## src/rtl/instr_stream_encoder_pkg.sv

```systemverilog
// Shared encoding constants, encoder op enum and FSM state type for the
// instruction stream encoder and its word packer.
package instr_stream_encoder_pkg;

    localparam logic [5:0] OPC_RTYPE = 6'h00;
    localparam logic [5:0] OPC_J     = 6'h02;
    localparam logic [5:0] OPC_BEQ   = 6'h04;
    localparam logic [5:0] OPC_BNE   = 6'h05;
    localparam logic [5:0] OPC_SLTI  = 6'h0A;
    localparam logic [5:0] OPC_ANDI  = 6'h0C;
    localparam logic [5:0] OPC_ORI   = 6'h0D;
    localparam logic [5:0] OPC_LUI   = 6'h0F;
    localparam logic [5:0] OPC_LW    = 6'h23;
    localparam logic [5:0] OPC_SW    = 6'h2B;

    localparam logic [5:0] FN_SLL  = 6'h00;
    localparam logic [5:0] FN_SRL  = 6'h02;
    localparam logic [5:0] FN_SRA  = 6'h03;
    localparam logic [5:0] FN_ADD  = 6'h20;
    localparam logic [5:0] FN_ADDU = 6'h21;
    localparam logic [5:0] FN_SUB  = 6'h22;
    localparam logic [5:0] FN_SUBU = 6'h23;
    localparam logic [5:0] FN_AND  = 6'h24;
    localparam logic [5:0] FN_OR   = 6'h25;
    localparam logic [5:0] FN_SLT  = 6'h2A;

    localparam int ENC_OP_NUM = 19;

    typedef enum logic [4:0] {
        ENC_ADD  = 5'd0,  ENC_SUB  = 5'd1,  ENC_ADDU = 5'd2,  ENC_SUBU = 5'd3,
        ENC_SLT  = 5'd4,  ENC_SLL  = 5'd5,  ENC_SRL  = 5'd6,  ENC_SRA  = 5'd7,
        ENC_AND  = 5'd8,  ENC_OR   = 5'd9,  ENC_ORI  = 5'd10, ENC_ANDI = 5'd11,
        ENC_SLTI = 5'd12, ENC_LUI  = 5'd13, ENC_LW   = 5'd14, ENC_SW   = 5'd15,
        ENC_BEQ  = 5'd16, ENC_BNE  = 5'd17, ENC_J    = 5'd18
    } enc_op_t;

    typedef enum logic [1:0] {
        ST_IDLE  = 2'd0,
        ST_LOAD  = 2'd1,
        ST_DRAIN = 2'd2,
        ST_DONE  = 2'd3
    } state_t;

    function automatic logic [31:0] r_word(input logic [4:0] rs, input logic [4:0] rt,
                                           input logic [4:0] rd, input logic [4:0] shamt,
                                           input logic [5:0] funct);
        return {OPC_RTYPE, rs, rt, rd, shamt, funct};
    endfunction

    function automatic logic [31:0] i_word(input logic [5:0] opc, input logic [4:0] rs,
                                           input logic [4:0] rt, input logic [15:0] imm);
        return {opc, rs, rt, imm};
    endfunction

endpackage

```

## src/rtl/instr_stream_encoder_if.sv

```systemverilog
// Request bus (valid/ready) plus instruction-memory write port of the encoder.
// A request transfers on a rising edge where in_valid and in_ready are both high.
interface instr_stream_encoder_if #(
    parameter int ADDR_W = 8
);
    logic              in_valid;
    logic              in_ready;
    logic [4:0]        in_op;
    logic [4:0]        in_rs;
    logic [4:0]        in_rt;
    logic [4:0]        in_rd;
    logic [4:0]        in_shamt;
    logic [15:0]       in_imm;
    logic [25:0]       in_target;
    logic              im_we;
    logic [ADDR_W-1:0] im_addr;
    logic [31:0]       im_wdata;

    modport master (
        output in_valid, in_op, in_rs, in_rt, in_rd, in_shamt, in_imm, in_target,
        input  in_ready, im_we, im_addr, im_wdata
    );

    modport slave (
        input  in_valid, in_op, in_rs, in_rt, in_rd, in_shamt, in_imm, in_target,
        output in_ready, im_we, im_addr, im_wdata
    );
endinterface

```

## src/rtl/instr_word_pack.sv

```systemverilog
// Combinational packer: encoder op plus fields to one 32-bit MIPS word.
// Fields that the chosen format does not use are forced to zero.
module instr_word_pack
    import instr_stream_encoder_pkg::*;
(
    input  logic [4:0]  op,
    input  logic [4:0]  rs,
    input  logic [4:0]  rt,
    input  logic [4:0]  rd,
    input  logic [4:0]  shamt,
    input  logic [15:0] imm,
    input  logic [25:0] target,
    output logic [31:0] word,
    output logic        illegal
);

    always_comb begin
        word    = '0;
        illegal = (32'(op) >= ENC_OP_NUM);
        case (op)
            ENC_ADD:  word = r_word(rs, rt, rd, 5'd0, FN_ADD);
            ENC_SUB:  word = r_word(rs, rt, rd, 5'd0, FN_SUB);
            ENC_ADDU: word = r_word(rs, rt, rd, 5'd0, FN_ADDU);
            ENC_SUBU: word = r_word(rs, rt, rd, 5'd0, FN_SUBU);
            ENC_SLT:  word = r_word(rs, rt, rd, 5'd0, FN_SLT);
            ENC_AND:  word = r_word(rs, rt, rd, 5'd0, FN_AND);
            ENC_OR:   word = r_word(rs, rt, rd, 5'd0, FN_OR);
            // shifts take their operand from rt, so rs is meaningless
            ENC_SLL:  word = r_word(5'd0, rt, rd, shamt, FN_SLL);
            ENC_SRL:  word = r_word(5'd0, rt, rd, shamt, FN_SRL);
            ENC_SRA:  word = r_word(5'd0, rt, rd, shamt, FN_SRA);
            ENC_ORI:  word = i_word(OPC_ORI, rs, rt, imm);
            ENC_ANDI: word = i_word(OPC_ANDI, rs, rt, imm);
            ENC_SLTI: word = i_word(OPC_SLTI, rs, rt, imm);
            ENC_LUI:  word = i_word(OPC_LUI, 5'd0, rt, imm);
            ENC_LW:   word = i_word(OPC_LW, rs, rt, imm);
            ENC_SW:   word = i_word(OPC_SW, rs, rt, imm);
            ENC_BEQ:  word = i_word(OPC_BEQ, rs, rt, imm);
            ENC_BNE:  word = i_word(OPC_BNE, rs, rt, imm);
            ENC_J:    word = {OPC_J, target};
            default:  word = '0;
        endcase
    end

endmodule

```

## src/rtl/instr_stream_encoder.sv

```systemverilog
// Encodes field-level requests, buffers them in a small FIFO and writes them
// to consecutive instruction-memory words starting at a latched base address.
module instr_stream_encoder
    import instr_stream_encoder_pkg::*;
#(
    parameter int DEPTH  = 4,
    parameter int ADDR_W = 8
) (
    input  logic                  clk,
    input  logic                  rstn,
    input  logic                  start,
    input  logic [ADDR_W-1:0]     base_addr,
    input  logic                  finish,
    instr_stream_encoder_if.slave bus,
    output logic [ADDR_W:0]       word_cnt,
    output logic                  done,
    output logic                  err_illegal,
    output logic                  err_wrap,
    output state_t                state
);

    localparam int PTR_W = $clog2(DEPTH);

    state_t            next_state;
    logic [31:0]       mem [DEPTH];
    logic [PTR_W-1:0]  wr_ptr;
    logic [PTR_W-1:0]  rd_ptr;
    logic [PTR_W:0]    count;
    logic              fifo_full;
    logic              fifo_empty;
    logic              ready;
    logic              hs;
    logic              push;
    logic              pop;
    logic              restart;
    logic [ADDR_W-1:0] addr_q;
    logic [31:0]       enc_word;
    logic              enc_illegal;

    instr_word_pack u_pack (
        .op      (bus.in_op),
        .rs      (bus.in_rs),
        .rt      (bus.in_rt),
        .rd      (bus.in_rd),
        .shamt   (bus.in_shamt),
        .imm     (bus.in_imm),
        .target  (bus.in_target),
        .word    (enc_word),
        .illegal (enc_illegal)
    );

    assign fifo_full    = (count == (PTR_W + 1)'(DEPTH));
    assign fifo_empty   = (count == '0);
    assign bus.in_ready = ready;
    assign hs           = bus.in_valid && ready;
    // illegal requests complete the handshake but never enter the FIFO
    assign push         = hs && !enc_illegal;

    always_ff @(posedge clk or negedge rstn) begin
        if (!rstn) state <= ST_IDLE;
        else       state <= next_state;
    end

    always_comb begin
        next_state = state;
        ready      = 1'b0;
        done       = 1'b0;
        restart    = 1'b0;
        pop        = 1'b0;
        case (state)
            ST_IDLE: begin
                if (start) begin
                    restart    = 1'b1;
                    next_state = ST_LOAD;
                end
            end
            ST_LOAD: begin
                ready = !fifo_full;
                pop   = !fifo_empty;
                if (finish) next_state = ST_DRAIN;
            end
            ST_DRAIN: begin
                pop = !fifo_empty;
                if (fifo_empty) next_state = ST_DONE;
            end
            ST_DONE: begin
                done = 1'b1;
                if (start) begin
                    restart    = 1'b1;
                    next_state = ST_LOAD;
                end
            end
            default: next_state = ST_IDLE;
        endcase
    end

    always_ff @(posedge clk) begin
        if (push) mem[wr_ptr] <= enc_word;
    end

    always_ff @(posedge clk or negedge rstn) begin
        if (!rstn) begin
            wr_ptr <= '0;
            rd_ptr <= '0;
            count  <= '0;
        end else begin
            if (push) wr_ptr <= wr_ptr + 1'b1;
            if (pop)  rd_ptr <= rd_ptr + 1'b1;
            count <= count + (PTR_W + 1)'(push) - (PTR_W + 1)'(pop);
        end
    end

    always_ff @(posedge clk or negedge rstn) begin
        if (!rstn) begin
            bus.im_we    <= 1'b0;
            bus.im_addr  <= '0;
            bus.im_wdata <= '0;
        end else begin
            bus.im_we <= pop;
            if (pop) begin
                bus.im_addr  <= addr_q;
                bus.im_wdata <= mem[rd_ptr];
            end
        end
    end

    always_ff @(posedge clk or negedge rstn) begin
        if (!rstn) begin
            addr_q      <= '0;
            word_cnt    <= '0;
            err_illegal <= 1'b0;
            err_wrap    <= 1'b0;
        end else if (restart) begin
            addr_q      <= base_addr;
            word_cnt    <= '0;
            err_illegal <= 1'b0;
            err_wrap    <= 1'b0;
        end else begin
            if (pop) begin
                addr_q <= addr_q + 1'b1;
                if (addr_q == '1)   err_wrap <= 1'b1;
                if (word_cnt != '1) word_cnt <= word_cnt + 1'b1;
            end
            if (hs && enc_illegal) err_illegal <= 1'b1;
        end
    end

endmodule

```

## src/flat_wrapper.sv

```systemverilog
// flat-port wrapper written by rule: the top's interface ports become plain ports
module instr_stream_encoder_flat import instr_stream_encoder_pkg::*;
#(
    parameter int DEPTH  = 4,
    parameter int ADDR_W = 8
)
  (clk, rstn, start, base_addr, finish, word_cnt, done, err_illegal, err_wrap, state, bus_in_valid, bus_in_op, bus_in_rs, bus_in_rt, bus_in_rd, bus_in_shamt, bus_in_imm, bus_in_target, bus_in_ready, bus_im_we, bus_im_addr, bus_im_wdata);
  instr_stream_encoder_if #(.ADDR_W(ADDR_W)) bus_i ();
  input  logic clk;
  input  logic rstn;
  input  logic start;
  input  logic [ADDR_W-1:0] base_addr;
  input  logic finish;
  output logic [ADDR_W:0] word_cnt;
  output logic done;
  output logic err_illegal;
  output logic err_wrap;
  output state_t state;
  input wire logic [$bits(bus_i.in_valid)-1:0] bus_in_valid;
  input wire logic [$bits(bus_i.in_op)-1:0] bus_in_op;
  input wire logic [$bits(bus_i.in_rs)-1:0] bus_in_rs;
  input wire logic [$bits(bus_i.in_rt)-1:0] bus_in_rt;
  input wire logic [$bits(bus_i.in_rd)-1:0] bus_in_rd;
  input wire logic [$bits(bus_i.in_shamt)-1:0] bus_in_shamt;
  input wire logic [$bits(bus_i.in_imm)-1:0] bus_in_imm;
  input wire logic [$bits(bus_i.in_target)-1:0] bus_in_target;
  output wire logic [$bits(bus_i.in_ready)-1:0] bus_in_ready;
  output wire logic [$bits(bus_i.im_we)-1:0] bus_im_we;
  output wire logic [$bits(bus_i.im_addr)-1:0] bus_im_addr;
  output wire logic [$bits(bus_i.im_wdata)-1:0] bus_im_wdata;
  assign bus_i.in_valid = bus_in_valid;
  assign bus_i.in_op = bus_in_op;
  assign bus_i.in_rs = bus_in_rs;
  assign bus_i.in_rt = bus_in_rt;
  assign bus_i.in_rd = bus_in_rd;
  assign bus_i.in_shamt = bus_in_shamt;
  assign bus_i.in_imm = bus_in_imm;
  assign bus_i.in_target = bus_in_target;
  assign bus_in_ready = bus_i.in_ready;
  assign bus_im_we = bus_i.im_we;
  assign bus_im_addr = bus_i.im_addr;
  assign bus_im_wdata = bus_i.im_wdata;
  instr_stream_encoder #(.DEPTH(DEPTH), .ADDR_W(ADDR_W)) u_core (.clk(clk), .rstn(rstn), .start(start), .base_addr(base_addr), .finish(finish), .bus(bus_i), .word_cnt(word_cnt), .done(done), .err_illegal(err_illegal), .err_wrap(err_wrap), .state(state));
endmodule
```

## config.mk

```make
export PLATFORM = asap7
export DESIGN_NAME = instr_stream_encoder_flat
export DESIGN_NICKNAME = d
export VERILOG_FILES = /design/src/rtl/instr_stream_encoder_pkg.sv /design/src/rtl/instr_stream_encoder_if.sv /design/src/rtl/instr_word_pack.sv /design/src/rtl/instr_stream_encoder.sv /design/src/flat_wrapper.sv
export SDC_FILE = /design/constraint.sdc
export NUM_CORES = 1
export LEC_CHECK = 0
export ABC_AREA = 0
export BUFFER_PORTS_ARGS = -buffer_cell BUFx3_ASAP7_75t_R
export CORE_UTILIZATION = 59
export CORNER = TC
export DETAILED_ROUTE_END_ITERATION = 12
export PLACE_DENSITY = 0.79
export SLEW_MARGIN = 10
export SYNTH_ARGS = -nofsm -noshare
export SYNTH_HDL_FRONTEND = slang
export SYNTH_SLANG_ARGS = --single-unit
```

## constraint.sdc

```tcl
# times in ps, capacitances in fF
create_clock -name clk -period 350 [get_ports clk]
set_input_delay 87.5 -clock clk [delete_from_list [all_inputs] [get_ports clk]]
set_output_delay 87.5 -clock clk [all_outputs]
set_load 1 [all_outputs]
```

# Word-level counts from Yosys, hierarchy flattened
# Memory sizes are Yosys's and may differ from the RTL's. A register that Yosys moved wholly into a read port is not among the register bits.
# Index checks and enable logic that the tools add are counted.
[word_totals]
elab_cells = 86
ramBits = 128
reg_bits = 37
in_bits = 80
n_memories = 1
[mem_list]
columns = ["memory", "depth", "width", "read_ports", "rd_ports_with_merged_regs", "wr", "line", "text"]
rows = [
  ["u_core.mem", 4, 32, 1, 1, 1, "instr_stream_encoder.sv:25", "logic [31:0] mem [DEPTH];"],
]
[op_classes]
add_sub_neg = 6
eq_ne = 27
order_cmp = 1
mux = 22
n_reduce_logical = 19
[ops]
columns = ["op", "count"]
rows = [
  ["32-bit case mux with 19 select lines", 1],
  ["5-bit by 4-bit == test with 1-bit output (second input constant)", 8],
  ["9-bit two-way mux", 3],
  ["5-bit by 3-bit == test with 1-bit output (second input constant)", 4],
  ["8-bit two-way mux", 2],
  ["5-bit == test (second input constant)", 3],
  ["1-bit two-way mux", 12],
  ["5-bit by 2-bit == test with 1-bit output (second input constant)", 2],
  ["9-bit by 1-bit adder with 9-bit output (second input constant)", 1],
  ["9-bit != test (second input constant)", 1],
  ["8-bit by 1-bit adder with 8-bit output (second input constant)", 1],
  ["8-bit == test (second input constant)", 1],
  ["2-bit nonzero test", 4],
  ["2-bit two-way mux", 3],
  ["2-bit case mux with 3 select lines", 1],
  ["5-bit by 1-bit == test with 1-bit output (second input constant)", 1],
  ["5-bit >= comparator (second input constant)", 1],
  ["5-bit zero test", 1],
  ["2-bit by 1-bit adder with 2-bit output (second input constant)", 2],
  ["2-bit == test (second input constant)", 2],
  ["1-bit zero test", 4],
  ["2-bit by 1-bit != test with 1-bit output (second input constant)", 2],
  ["2-bit AND reduction", 2],
  ["2-bit OR reduction", 2],
  ["9 further kinds", 11],
]

# Longest topological paths before layout
# Gate-level depths: netlist of the first run.
[depth]
depth_word = 7
ltp_mapped = 9

# Modules after synthesis
# A second synthesis of the first run with hierarchy kept.
[hier_totals]
hier_cells = 992
area_unflattened_um2 = 139.108
[by_module_without_submodules]
columns = ["module", "seq_area_each_um2", "area_each_um2", "cells_each", "n_inst"]
rows = [
  ["instr_stream_encoder", 63.481, 129.558, 905, 1],
  ["instr_word_pack", 0.000, 9.550, 87, 1],
]

# Worst setup path after synthesis of the first run
# Ideal clock, no wire load.
[synth_timing]
kind = "input to register"
start = "input port bus_in_op[4]"
end = "memory u_core.mem[0][23]"
setup_slack_ps = 41.9
cell_stages = 8
t_arrival_ps = 290.1
path_buffers = 3
path_cell_list = "BUFx2 INVx2 AOI21x1 OR5x1 BUFx3 BUFx4f NAND2x1 OA21x2"
[synth_between]
elab_chain_len = 5
[synth_rtl]
columns = ["item", "line", "text"]
rows = [
  ["start: declaration", "flat_wrapper.sv:20", "input wire logic [$bits(bus_i.in_op)-1:0] bus_in_op;"],
  ["5-bit >= comparator", "instr_word_pack.sv:19", "illegal = (32'(op) >= ENC_OP_NUM);"],
  ["1-bit zero test", "instr_stream_encoder.sv:57", "assign push = hs && !enc_illegal;"],
  ["1-bit logical AND", "instr_stream_encoder.sv:57", ""],
  ["1-bit two-way mux", "instr_stream_encoder.sv:98", "if (push) mem[wr_ptr] <= enc_word;"],
  ["1-bit two-way mux (not written as such)", "instr_stream_encoder.sv:98", ""],
  ["end: declaration", "instr_stream_encoder.sv:25", ""],
]
# Parallel ways exist; a longest one is shown, timed or not.

# Worst setup path after layout of the first run
[layout_timing]
start = "register u_core.count[2]"
end = "output port bus_in_ready"
[layout_between]
elab_chain_len = 3
[layout_rtl]
columns = ["item", "line", "text"]
rows = [
  ["start: declaration", "instr_stream_encoder.sv:28", "logic [PTR_W:0] count;"],
  ["start signal: assignment", "instr_stream_encoder.sv:109", "count <= count + (PTR_W + 1)'(push) - (PTR_W + 1)'(pop);"],
  ["3-bit == test", "instr_stream_encoder.sv:52", "assign fifo_full = (count == (PTR_W + 1)'(DEPTH));"],
  ["1-bit zero test", "instr_stream_encoder.sv:78", "ready = !fifo_full;"],
  ["1-bit two-way mux", "instr_stream_encoder.sv:70", "case (state)"],
  ["end: declaration", "flat_wrapper.sv:27", "output wire logic [$bits(bus_i.in_ready)-1:0] bus_in_ready;"],
]
# Every way passes these cells.

==> results of run 1 <==
worst max-delay path, stage by stage (launching register included):
cell and delay [ps]:
DFFASRHQNx1 68, INVx1 20, AO211x2 40, INVx1 17, BUFx3 22
repair_timing:
action                                  4_1_cts  5_1_grt
hold buffers                                  0        0
endpoints found under the setup margin        1        1
setup buffers                                 3        5
hold endpoints to repair                      0        0
gates cloned                                  0        0
report_power, final:
part,switching (uW),internal (uW),total (uW)
clock,256,299,555
sequential,225,1170,1390
combinational,662,848,1510
total,1140,2310,3460
flip-flops by register name, summed over array words and instances (netlist names):
signal               count
u_core.mem             124
u_core.bus.im_wdata     31
u_core.word_cnt          9
u_core.addr_q            8
u_core.bus.im_addr       8
u_core.count             3
u_core.rd_ptr            2
u_core.state             2
u_core.wr_ptr            2
u_core.bus.im_we         1
u_core.err_illegal       1
u_core.err_wrap          1
per-layer routing:
| layer | global-route usage, % | wire length [um] | vias to the layer above |
|---|---|---|---|
| M1 | - | - | 3724 |
| M2 | 25.3 | 992 | 5118 |
| M3 | 20.3 | 1200 | 547 |
| M4 | 3.40 | 268 | 85 |
| M5 | 2.93 | 82 | 0 |
| M6 | 0 | 0 | 0 |
| M7 | 0 | 0 | - |
Yosys cell counts, types with 5 or more instances:
| cell type | instances | area (um^2) |
|---|---|---|
| OR5x1 | 5 | 0.583 |
| AOI21x1 | 39 | 4.55 |
| BUFx6f | 6 | 0.875 |
| AO32x1 | 23 | 2.68 |
| AND2x2 | 40 | 3.50 |
| OR3x1 | 23 | 2.01 |
| DFFHQNx1 | 124 | 36.2 |
| OA21x2 | 139 | 14.2 |
| OA211x2 | 66 | 7.70 |
| OAI21x1 | 11 | 1.28 |
| NAND2x1 | 159 | 13.9 |
| AND3x1 | 10 | 0.875 |
| BUFx2 | 52 | 3.79 |
| NOR2x1 | 5 | 0.437 |
| INVx1 | 137 | 5.99 |
| BUFx4f | 10 | 1.17 |
| OR2x2 | 8 | 0.700 |
| DFFASRHQNx1 | 68 | 25.8 |
| AO21x1 | 63 | 5.51 |
| BUFx3 | 5 | 0.437 |
| AO222x2 | 6 | 1.05 |
path summary, 6_finish.rpt:
kind	to	slack, ps	startpoint
worst min-delay path	u_core.addr_q[0]	24	base_addr[0]
max in group asynchronous	u_core.bus.im_wdata[13]	259	rstn
worst max register to register	u_core.word_cnt[1]	18	u_core.state[0]
worst max-delay path	bus_in_ready	10	u_core.count[2]
min in group asynchronous	u_core.bus.im_addr[0]	35	rstn
worst min register to register	u_core.word_cnt[7]	57	u_core.word_cnt[8]
cells by family (layout without fill, tap and decap cells):
group                  Yosys count  after routing  synth area share [%]
AO/OA/AOI/OAI                  354            354                  27.9
AND/OR/NAND/NOR                259            259                  16.9
buffers and inverters          213            341                  9.14
flip-flops                     192            192                  45.4
XOR/XNOR                         5              5                 0.599
other                            2             69                0.0642
metrics by stage:
| step | std cells | TNS [ps] | setup WS [ps] | hold WS (ps) |
|---|---|---|---|---|
| 2_1_floorplan | 1092 | 0 | 41.9 | 56.0 |
| 3_3_place_gp | 1292 | 0 | 20.7 | 57.6 |
| 3_5_place_dp | 1292 | 0 | 18.0 | 58.0 |
| 4_1_cts | 1327 | 0 | 0.432 | 21.1 |
| 5_1_grt | 1332 | -1.88 | -1.88 | 18.7 |
| 6_report | 1332 | 0 | 9.67 | 24.2 |
cell type report:
cell class / count / area (um^2)
Clock buffer: 23 / 4.75
Clock inverter: 9 / 1.43
Fill cell: 1201 / 71.6
Inverter: 140 / 6.20
Multi-Input combinational cell: 618 / 61.9
Sequential cell: 192 / 61.9
Tap cell: 112 / 3.27
Tie cell: 69 / 3.02
Timing Repair Buffer: 169 / 15.3
==> results.py, run 1 <==
metrics = {
    "status": {
        "status": "complete, no violations",
    },
    "placement": {
        "post-dp-hpwl_mm": 1.74,
        "place.gp.congestion": 0.576,
        "place_area_um2": 151,
        "io_buffers": 134,
    },
    "job": {
        "drv_cap": 0,
    },
    "synth": {
        "synth_seq_area_share_pct": 45.4,
        "synth_warnings": 1,
        "ys_seq_elements": 192,
        "async_flop_share_pct": 35.4,
        "yosysUniqueCellTypes": 36,
        "avgSynthCellArea_um2": 0.133,
        "syn-cell-area_um2": 136,
        "synthCells": 1025,
        "synth-main-ff-cell": "DFFHQNx1",
    },
    "power": {
        "leakage_uw": 0.128,
        "pwr_density_cell_nw_per_um2": 21900,
        "power_uw": 3460,
        "ir_drop_v": 0.00674,
    },
    "clock_tree": {
        "clock-sinks": 192,
        "cts_tree": "done",
        "clockRootBuffer": "BUFx4",
        "cts_inserted_buffers": 17,
        "path_clk_slew_ps": 18,
        "clock_latency_ps": 87,
        "htree_num_levels": 4,
        "cts-resized-gates": 0,
        "cts_buffer_depth": 2,
    },
    "worst_hold_path": {
        "holdPathStages": 3,
        "min_path_type": "input port to flop",
    },
    "routing": {
        "num_vias": 9474,
        "dr.pass1.iters": 4,
        "antenna_left": 0,
        "wl_per_cell_um": 1.91,
        "viasPerCell": 7.11,
        "drt-total-wl_mm": 2.54,
        "drcViolationCount": 0,
        "drt_iter0_drc": 207,
    },
    "grt": {
        "grt_max_degree": 69,
        "grt_first_pass_wirelength_mm": 4.15,
        "grt_overflow": 0,
        "grt_usage_pct": 10.6,
        "grt_pass1_vias": 8631,
    },
    "timing": {
        "hold_viol": 0,
        "fin_skew_ps": 7.27,
        "setup_viol_count_final": 0,
        "drv_slew": 0,
        "max_freq_ghz": 2.94,
        "fin_crit_sh_pct": 97.2,
        "max_slew.worst_pin.slew_ps": 216,
        "fin_crit_ps": 340,
        "relSlewSlack_pct": 32.5,
    },
    "final_layout": {
        "antenna_cells": 0,
        "drive_above_1_share_pct": 38.4,
        "area_growth_pct": 15.7,
        "nNetsFinal": 1287,
        "fin_area_um2": 158,
        "final_cell_mix": "160 x BUFx3, 159 x NAND2x1, 139 x OA21x2",
        "final_core_util_pct": 68.8,
        "final_common_cell": "BUFx3",
    },
    "floorplan": {
        "fp.coreArea_um2": 229,
        "initial_core_util_pct": 59.4,
        "ios": 136,
        "dieArea_um2": 296,
        "die_x_um": 17.2,
        "rows": 56,
        "die_h_um": 17.2,
    },
    "setup_path": {
        "path_class": "flop to output port",
        "rr_worst_depth": 7,
        "cp.required_ps": 263,
        "cp_max_fo": 6,
        "worstSetupStartpointType": "flop",
        "end_kind": "output port",
        "worstPathArrival_ps": 253,
    },
}
Power figures use the tool's default switching activity.
==> inputs of run 2 (changes only) <==
--- a/config.mk
+++ b/config.mk
@@ -7,10 +7,11 @@
 export LEC_CHECK = 0
 export ABC_AREA = 0
 export BUFFER_PORTS_ARGS = -buffer_cell BUFx3_ASAP7_75t_R
-export CORE_UTILIZATION = 59
+export CORE_UTILIZATION = 60
 export CORNER = TC
+export CTS_BUF_LIST = BUFx4_ASAP7_75t_R BUFx8_ASAP7_75t_R
 export DETAILED_ROUTE_END_ITERATION = 12
-export PLACE_DENSITY = 0.79
+export PLACE_DENSITY = 0.81
 export SLEW_MARGIN = 10
 export SYNTH_ARGS = -nofsm -noshare
 export SYNTH_HDL_FRONTEND = slang
==> run 2 against run 1 <==
  * Hold slack worse by 11 ps
  * Wire length is 0.55% lower
  * Largest cell class unchanged
  * Register-to-register slack gained 9.6 ps
  * Critical path depth did not move
  * Maximum frequency is 0.39% higher
  * Non-clock buffer count fell by 7
  * Combinational power barely moved
==> results.py, run 2 (synthesis results as in run 1) <==
metrics = {
    "timing": {
        "finalSetupTns_ps": 0,
        "max_freq_ghz": 2.95,
        "fin_crit_ps": 339,
        "relSlewSlack_pct": 44.2,
        "drv_slew": 0,
        "hold_viol": 0,
        "layout_setup_ws_ps": 11.0,
        "fin_skew_ps": 5.84,
        "fin_crit_sh_pct": 96.9,
        "setup_viol_count_final": 0,
        "max_slew.worst_pin.slew_ps": 178,
    },
    "clock_tree": {
        "htree_num_levels": 4,
        "path_clk_slew_ps": 21,
        "cts-resized-gates": 0,
        "cts_inserted_buffers": 17,
        "clock-sinks": 192,
        "clock_latency_ps": 81,
        "clockRootBuffer": "BUFx4",
        "holdBufCountCts": 0,
        "cts_tree": "done",
        "cts_buffer_depth": 2,
    },
    "grt": {
        "grt_max_degree": 64,
        "grt_overflow": 0,
        "grt_first_pass_wirelength_mm": 4.10,
        "grt_pass1_vias": 8676,
        "grt_usage_pct": 10.8,
    },
    "placement": {
        "post-dp-hpwl_mm": 1.74,
        "dpl_worst_slack_ps": 18.0,
        "place.gp.congestion": 0.598,
        "io_buffers": 134,
        "place_area_um2": 151,
    },
    "routing": {
        "drt-total-wl_mm": 2.53,
        "antenna_left": 0,
        "dr.pass1.iters": 4,
        "drt_iter0_drc": 206,
        "wl_per_cell_um": 1.91,
        "viasPerCell": 7.17,
        "drcViolationCount": 0,
        "num_vias": 9489,
    },
    "setup_path": {
        "max_stage_delay_ps": 69,
        "worstPathArrival_ps": 251,
        "cp_max_fo": 6,
        "cp.required_ps": 263,
        "critical-path-slowest-cell": "DFFASRHQNx1",
        "worstSetupStartpointType": "flop",
        "cp_common_cell": "INVx1",
        "crit_buf_inv": 3,
        "rr_worst_depth": 7,
        "reg2reg_from": "u_core.state[1]",
        "cp_cell_sequence": "INVx1, AO211x2, INVx1, BUFx3",
        "rr_endpoint": "u_core.word_cnt[1]",
        "end_kind": "output port",
        "regToRegSetupSlack_ps": 27,
        "path_class": "flop to output port",
        "cp_top_family": "flip-flops",
    },
    "final_layout": {
        "reg_top3": "u_core.mem (124), u_core.bus.im_wdata (31), u_core.word_cnt (9)",
        "antenna_cells": 0,
        "drive_above_1_share_pct": 38.0,
        "largest_register_ffs": 124,
        "nNetsFinal": 1280,
        "largest-register": "u_core.mem",
        "final_cell_mix": "159 x NAND2x1, 153 x BUFx3, 139 x OA21x2",
        "final_common_cell": "NAND2x1",
        "fin_area_um2": 156,
        "area_growth_pct": 14.1,
    },
    "floorplan": {
        "dieArea_um2": 292,
        "fp.coreArea_um2": 223,
        "rows": 55,
        "ios": 136,
        "die_h_um": 17.1,
        "initial_core_util_pct": 61.2,
        "die_x_um": 17.1,
    },
    "job": {
        "drv_cap": 0,
    },
    "status": {
        "status": "complete, no violations",
    },
    "power": {
        "power_uw": 3330,
        "leakage_uw": 0.125,
        "pwr_density_cell_nw_per_um2": 21400,
        "ir_drop_v": 0.00834,
    },
    "worst_hold_path": {
        "min_path_type": "input port to asynchronous set/reset pin",
    },
}
[run 2: area by class of cell]
class	count	area, um^2
inverters	140	6.20
repair buffers	162	14.8
fillers	1243	67.3
clock inverters	11	1.20
tie cells	69	3.02
flip-flops and latches	192	61.9
well taps	110	3.21
multi-input cells	618	61.9
clock buffers	21	3.46
[run 2: report_power, final]
group	total, uW	switching, uW	internal (uW)
registers	1380	219	1160
clock network	439	235	204
logic	1500	666	838
total	3330	1120	2210
[run 2: per-stage QoR]
stage          util, %  std cells  hold slack [ps]
3_5_place_dp      67.6       1287             57.9
3_3_place_gp      67.6       1287             57.7
2_1_floorplan        -       1092             56.0
5_1_grt           69.8       1323             11.3
4_1_cts           69.7       1321             18.0
6_report          69.8       1323             12.8
[run 2: worst register-to-register path, stage by stage (launching register included)]
cell and delay, ps:
DFFASRHQNx1 65, BUFx3 28, XNOR2x1 26, BUFx3 34, AND2x2 43, OAI21x1 41
OR4x1 53, OAI21x1 11
[run 2: worst max-delay path by stage]
stage	startpoint	end	cells past startpoint
floorplan	bus_in_op[4]	u_core.mem[0][23]	8
global placement	bus_in_op[1]	u_core.mem[2][13]	7
detailed placement	bus_in_op[1]	u_core.mem[2][15]	7
CTS	u_core.count[1]	bus_in_ready	4
global route	u_core.count[2]	bus_in_ready	4
finish	u_core.count[2]	bus_in_ready	4
[run 2: timing repair]
item | 4_1_cts | 5_1_grt
hold endpoints to repair | 0 | 0
setup buffers | 2 | 2
setup endpoints to repair | 1 | 1
[run 2: routing by layer]
layer	GRT usage, %	share of wire (%)	wire length [um]	vias to the layer above
M3	21.1	48	1210	549
M7	0	0	0	-
M6	0	0	0	0
M2	25.5	37	947	5139
M4	3.55	11	289	91
M1	-	-	-	3710
M5	2.91	3.3	84	0
==> inputs of run 3 (changes only) <==
--- a/config.mk
+++ b/config.mk
@@ -7,11 +7,12 @@
 export LEC_CHECK = 0
 export ABC_AREA = 0
 export BUFFER_PORTS_ARGS = -buffer_cell BUFx3_ASAP7_75t_R
-export CORE_UTILIZATION = 60
+export CORE_MARGIN = 1
+export CORE_UTILIZATION = 54
 export CORNER = TC
 export CTS_BUF_LIST = BUFx4_ASAP7_75t_R BUFx8_ASAP7_75t_R
 export DETAILED_ROUTE_END_ITERATION = 12
-export PLACE_DENSITY = 0.81
+export PLACE_DENSITY = 0.77
 export SLEW_MARGIN = 10
 export SYNTH_ARGS = -nofsm -noshare
 export SYNTH_HDL_FRONTEND = slang
==> constraint.sdc (replaced) <==
# times in ps, capacitances in fF
create_clock -name clk -period 290 [get_ports clk]
set_input_delay 72.5 -clock clk [delete_from_list [all_inputs] [get_ports clk]]
set_output_delay 72.5 -clock clk [all_outputs]
set_load 1 [all_outputs]
==> run 3 against run 2 <==
  * The run now ends with setup timing unresolved
  * Design area increased by 10%
  * Critical path type is now flop to flop
  * Critical path depth up 4
  * Total power grew 30%
  * Global-route usage shrank 0.16 points
==> results.py, run 3 (synthesis results as in run 1) <==
metrics = {
    "clock_tree": {
        "cts_buffer_depth": 2,
        "clock_latency_ps": 82,
        "clock-sinks": 192,
        "cts_inserted_buffers": 17,
        "clockRootBuffer": "BUFx4",
        "cts_tree": "done",
        "path_clk_slew_ps": 20,
        "htree_num_levels": 4,
    },
    "power": {
        "p_int_uw": 2840,
        "p_sw_share_pct": 34.3,
        "ir_drop_v": 0.0128,
        "power_uw": 4320,
        "p_seq_share_pct": 39.7,
        "pwr_density_cell_nw_per_um2": 25200,
        "comb_power_share_pct": 48.3,
        "p_sw_uw": 1480,
        "leakage_uw": 0.156,
        "pwr-share-clk_pct": 11.9,
    },
    "final_layout": {
        "nFillCells": 1225,
        "nNetsFinal": 1359,
        "largest_register_ffs": 124,
        "seq_area_um2": 61.9,
        "area_growth_pct": 25.5,
        "final_cell_mix": "187 x BUFx3, 139 x OA21x2, 135 x INVx1",
        "largest-register": "u_core.mem",
        "drive_above_1_share_pct": 47.3,
        "final_common_cell": "BUFx3",
        "reg_top3": "u_core.mem (124), u_core.bus.im_wdata (31), u_core.word_cnt (9)",
        "multi_input_area_um2": 65.8,
        "antenna_cells": 0,
    },
    "setup_path": {
        "cp_common_cell": "BUFx6f",
        "end_kind": "flop",
        "crit_buf_inv": 3,
        "reg2reg_from": "u_core.count[0]",
        "path_class": "flop to flop",
        "worstSetupStartpoint": "u_core.count[0]",
        "worstSetupStartpointType": "flop",
        "cp_max_fo": 8,
        "critical-path-slowest-cell": "DFFASRHQNx1",
        "cp_cell_sequence": "AND2x2, AO211x2, BUFx6f, OR5x2, BUFx6f, BUFx12f, NAND2x2, OA21x2",
        "worstPathArrival_ps": 374,
        "max_stage_delay_ps": 64,
        "cp_top_family": "simple AND/OR/NAND/NOR gates",
        "cp.required_ps": 357,
    },
    "timing": {
        "fin_skew_ps": 6.34,
        "drv_slew": 0,
        "timing.hold.ws_ps": 12.7,
        "fin_crit_sh_pct": 106,
        "fin_crit_ps": 306,
        "layout_setup_ws_ps": -16.5,
        "rsz0062_at_grt": "true",
        "setup_viol_count_final": 128,
        "relSlewSlack_pct": 64.6,
        "max_freq_ghz": 3.26,
        "max_slew.worst_pin.slew_ps": 113,
        "finalSetupTns_ps": -1084,
        "hold_viol": 0,
    },
    "floorplan": {
        "rows": 58,
        "ios": 136,
        "die_h_um": 17.9,
        "die_x_um": 17.9,
        "dieArea_um2": 320,
        "fp.coreArea_um2": 248,
        "initial_core_util_pct": 55.0,
    },
    "routing": {
        "wl_per_cell_um": 2.14,
        "num_vias": 10200,
        "drt_iter0_drc": 172,
        "drcViolationCount": 0,
        "dr.pass1.iters": 4,
        "drt-total-wl_mm": 3.02,
        "antenna_left": 0,
        "viasPerCell": 7.22,
    },
    "grt": {
        "grt_first_pass_wirelength_mm": 4.49,
        "grt_usage_pct": 10.6,
        "grt_pass1_vias": 9134,
        "grt_overflow": 0,
        "grt_max_degree": 64,
    },
    "worst_hold_path": {
        "min_from": "base_addr[0]",
        "min_path_type": "input port to flop",
    },
    "status": {
        "violations": "setup timing",
        "status": "complete, but fails checks",
    },
    "job": {
        "drv_cap": 0,
    },
    "placement": {
        "io_buffers": 134,
        "post-dp-hpwl_mm": 1.85,
        "place.gp.congestion": 0.574,
    },
}
## run 3: cell count changes in the layout (fill, tap and decap cells not counted), moves of 4 or more
cell	previous run	this run
INVx5	1	5
NAND2x2	0	65
BUFx4	3	7
BUFx6f	8	24
BUFx12f	0	18
BUFx3	153	187
NAND2x1	159	94
## run 3: area by class of cell
| class | count | area share, % |
|---|---|---|
| Clock inverter | 13 | 0.784 |
| Clock buffer | 19 | 1.81 |
| Tie cell | 69 | 1.76 |
| Tap cell | 116 | 1.98 |
| Timing Repair Buffer | 241 | 15.4 |
| Multi-Input combinational cell | 618 | 38.4 |
| Sequential cell | 192 | 36.2 |
| Inverter | 140 | 3.65 |
## run 3: worst min-delay path: cells and delay by family
kind	cells	cell delay, ps
AO/OA/AOI/OAI	2	21
buffers and inverters	1	14
## run 3: power groups by stage
| stage | logic [uW] | registers [uW] | clock network [uW] |
|---|---|---|---|
| finish | 2090 | 1720 | 515 |
| CTS | 1960 | 1670 | 516 |
| global route | 2180 | 1740 | 540 |
| detailed placement | 1880 | 1700 | 0 |
| global placement | 1860 | 1700 | 0 |
| floorplan | 1550 | 1670 | 0 |
## run 3: per-layer routing
metal | up-vias | GRT usage (%) | routed length [um]
M7 | - | 0 | 0
M6 | 0 | 0 | 0
M5 | 0 | 2.86 | 87
M4 | 95 | 2.80 | 380
M3 | 721 | 20.9 | 1480
M2 | 5482 | 25.6 | 1070
M1 | 3869 | - | -
## run 3: path summary, 6_finish.rpt
path	endpoint	slack (ps)	cells past startpoint
max	u_core.mem[2][24]	-16	8
min	u_core.addr_q[0]	13	3
max reg2reg	u_core.mem[2][24]	-16	8
min reg2reg	u_core.bus.im_wdata[1]	57	1
max in group asynchronous	u_core.addr_q[1]	176	3
min in group asynchronous	u_core.bus.im_we	13	2
## run 3: repair_timing
action | CTS | global route
hold buffers | 0 | 1
endpoints found under the setup margin | 92 | 155
gates cloned | 10 | 12
gates resized for setup | 29 | 117
setup buffers | 15 | 9
hold endpoints to repair | 0 | 5
pin swaps | 6 | 8
## run 3: metrics by stage
step | setup slack [ps] | util, % | area (um^2) | std cells
6_report | -16.5 | 69.1 | 171 | 1408
5_1_grt | -20.7 | 69.1 | 171 | 1408
3_5_place_dp | -7.53 | 62.5 | 155 | 1329
2_1_floorplan | -1.10 | - | 139 | 1092
4_1_cts | -9.39 | 65.6 | 163 | 1386
3_3_place_gp | -3.97 | 62.5 | 155 | 1329
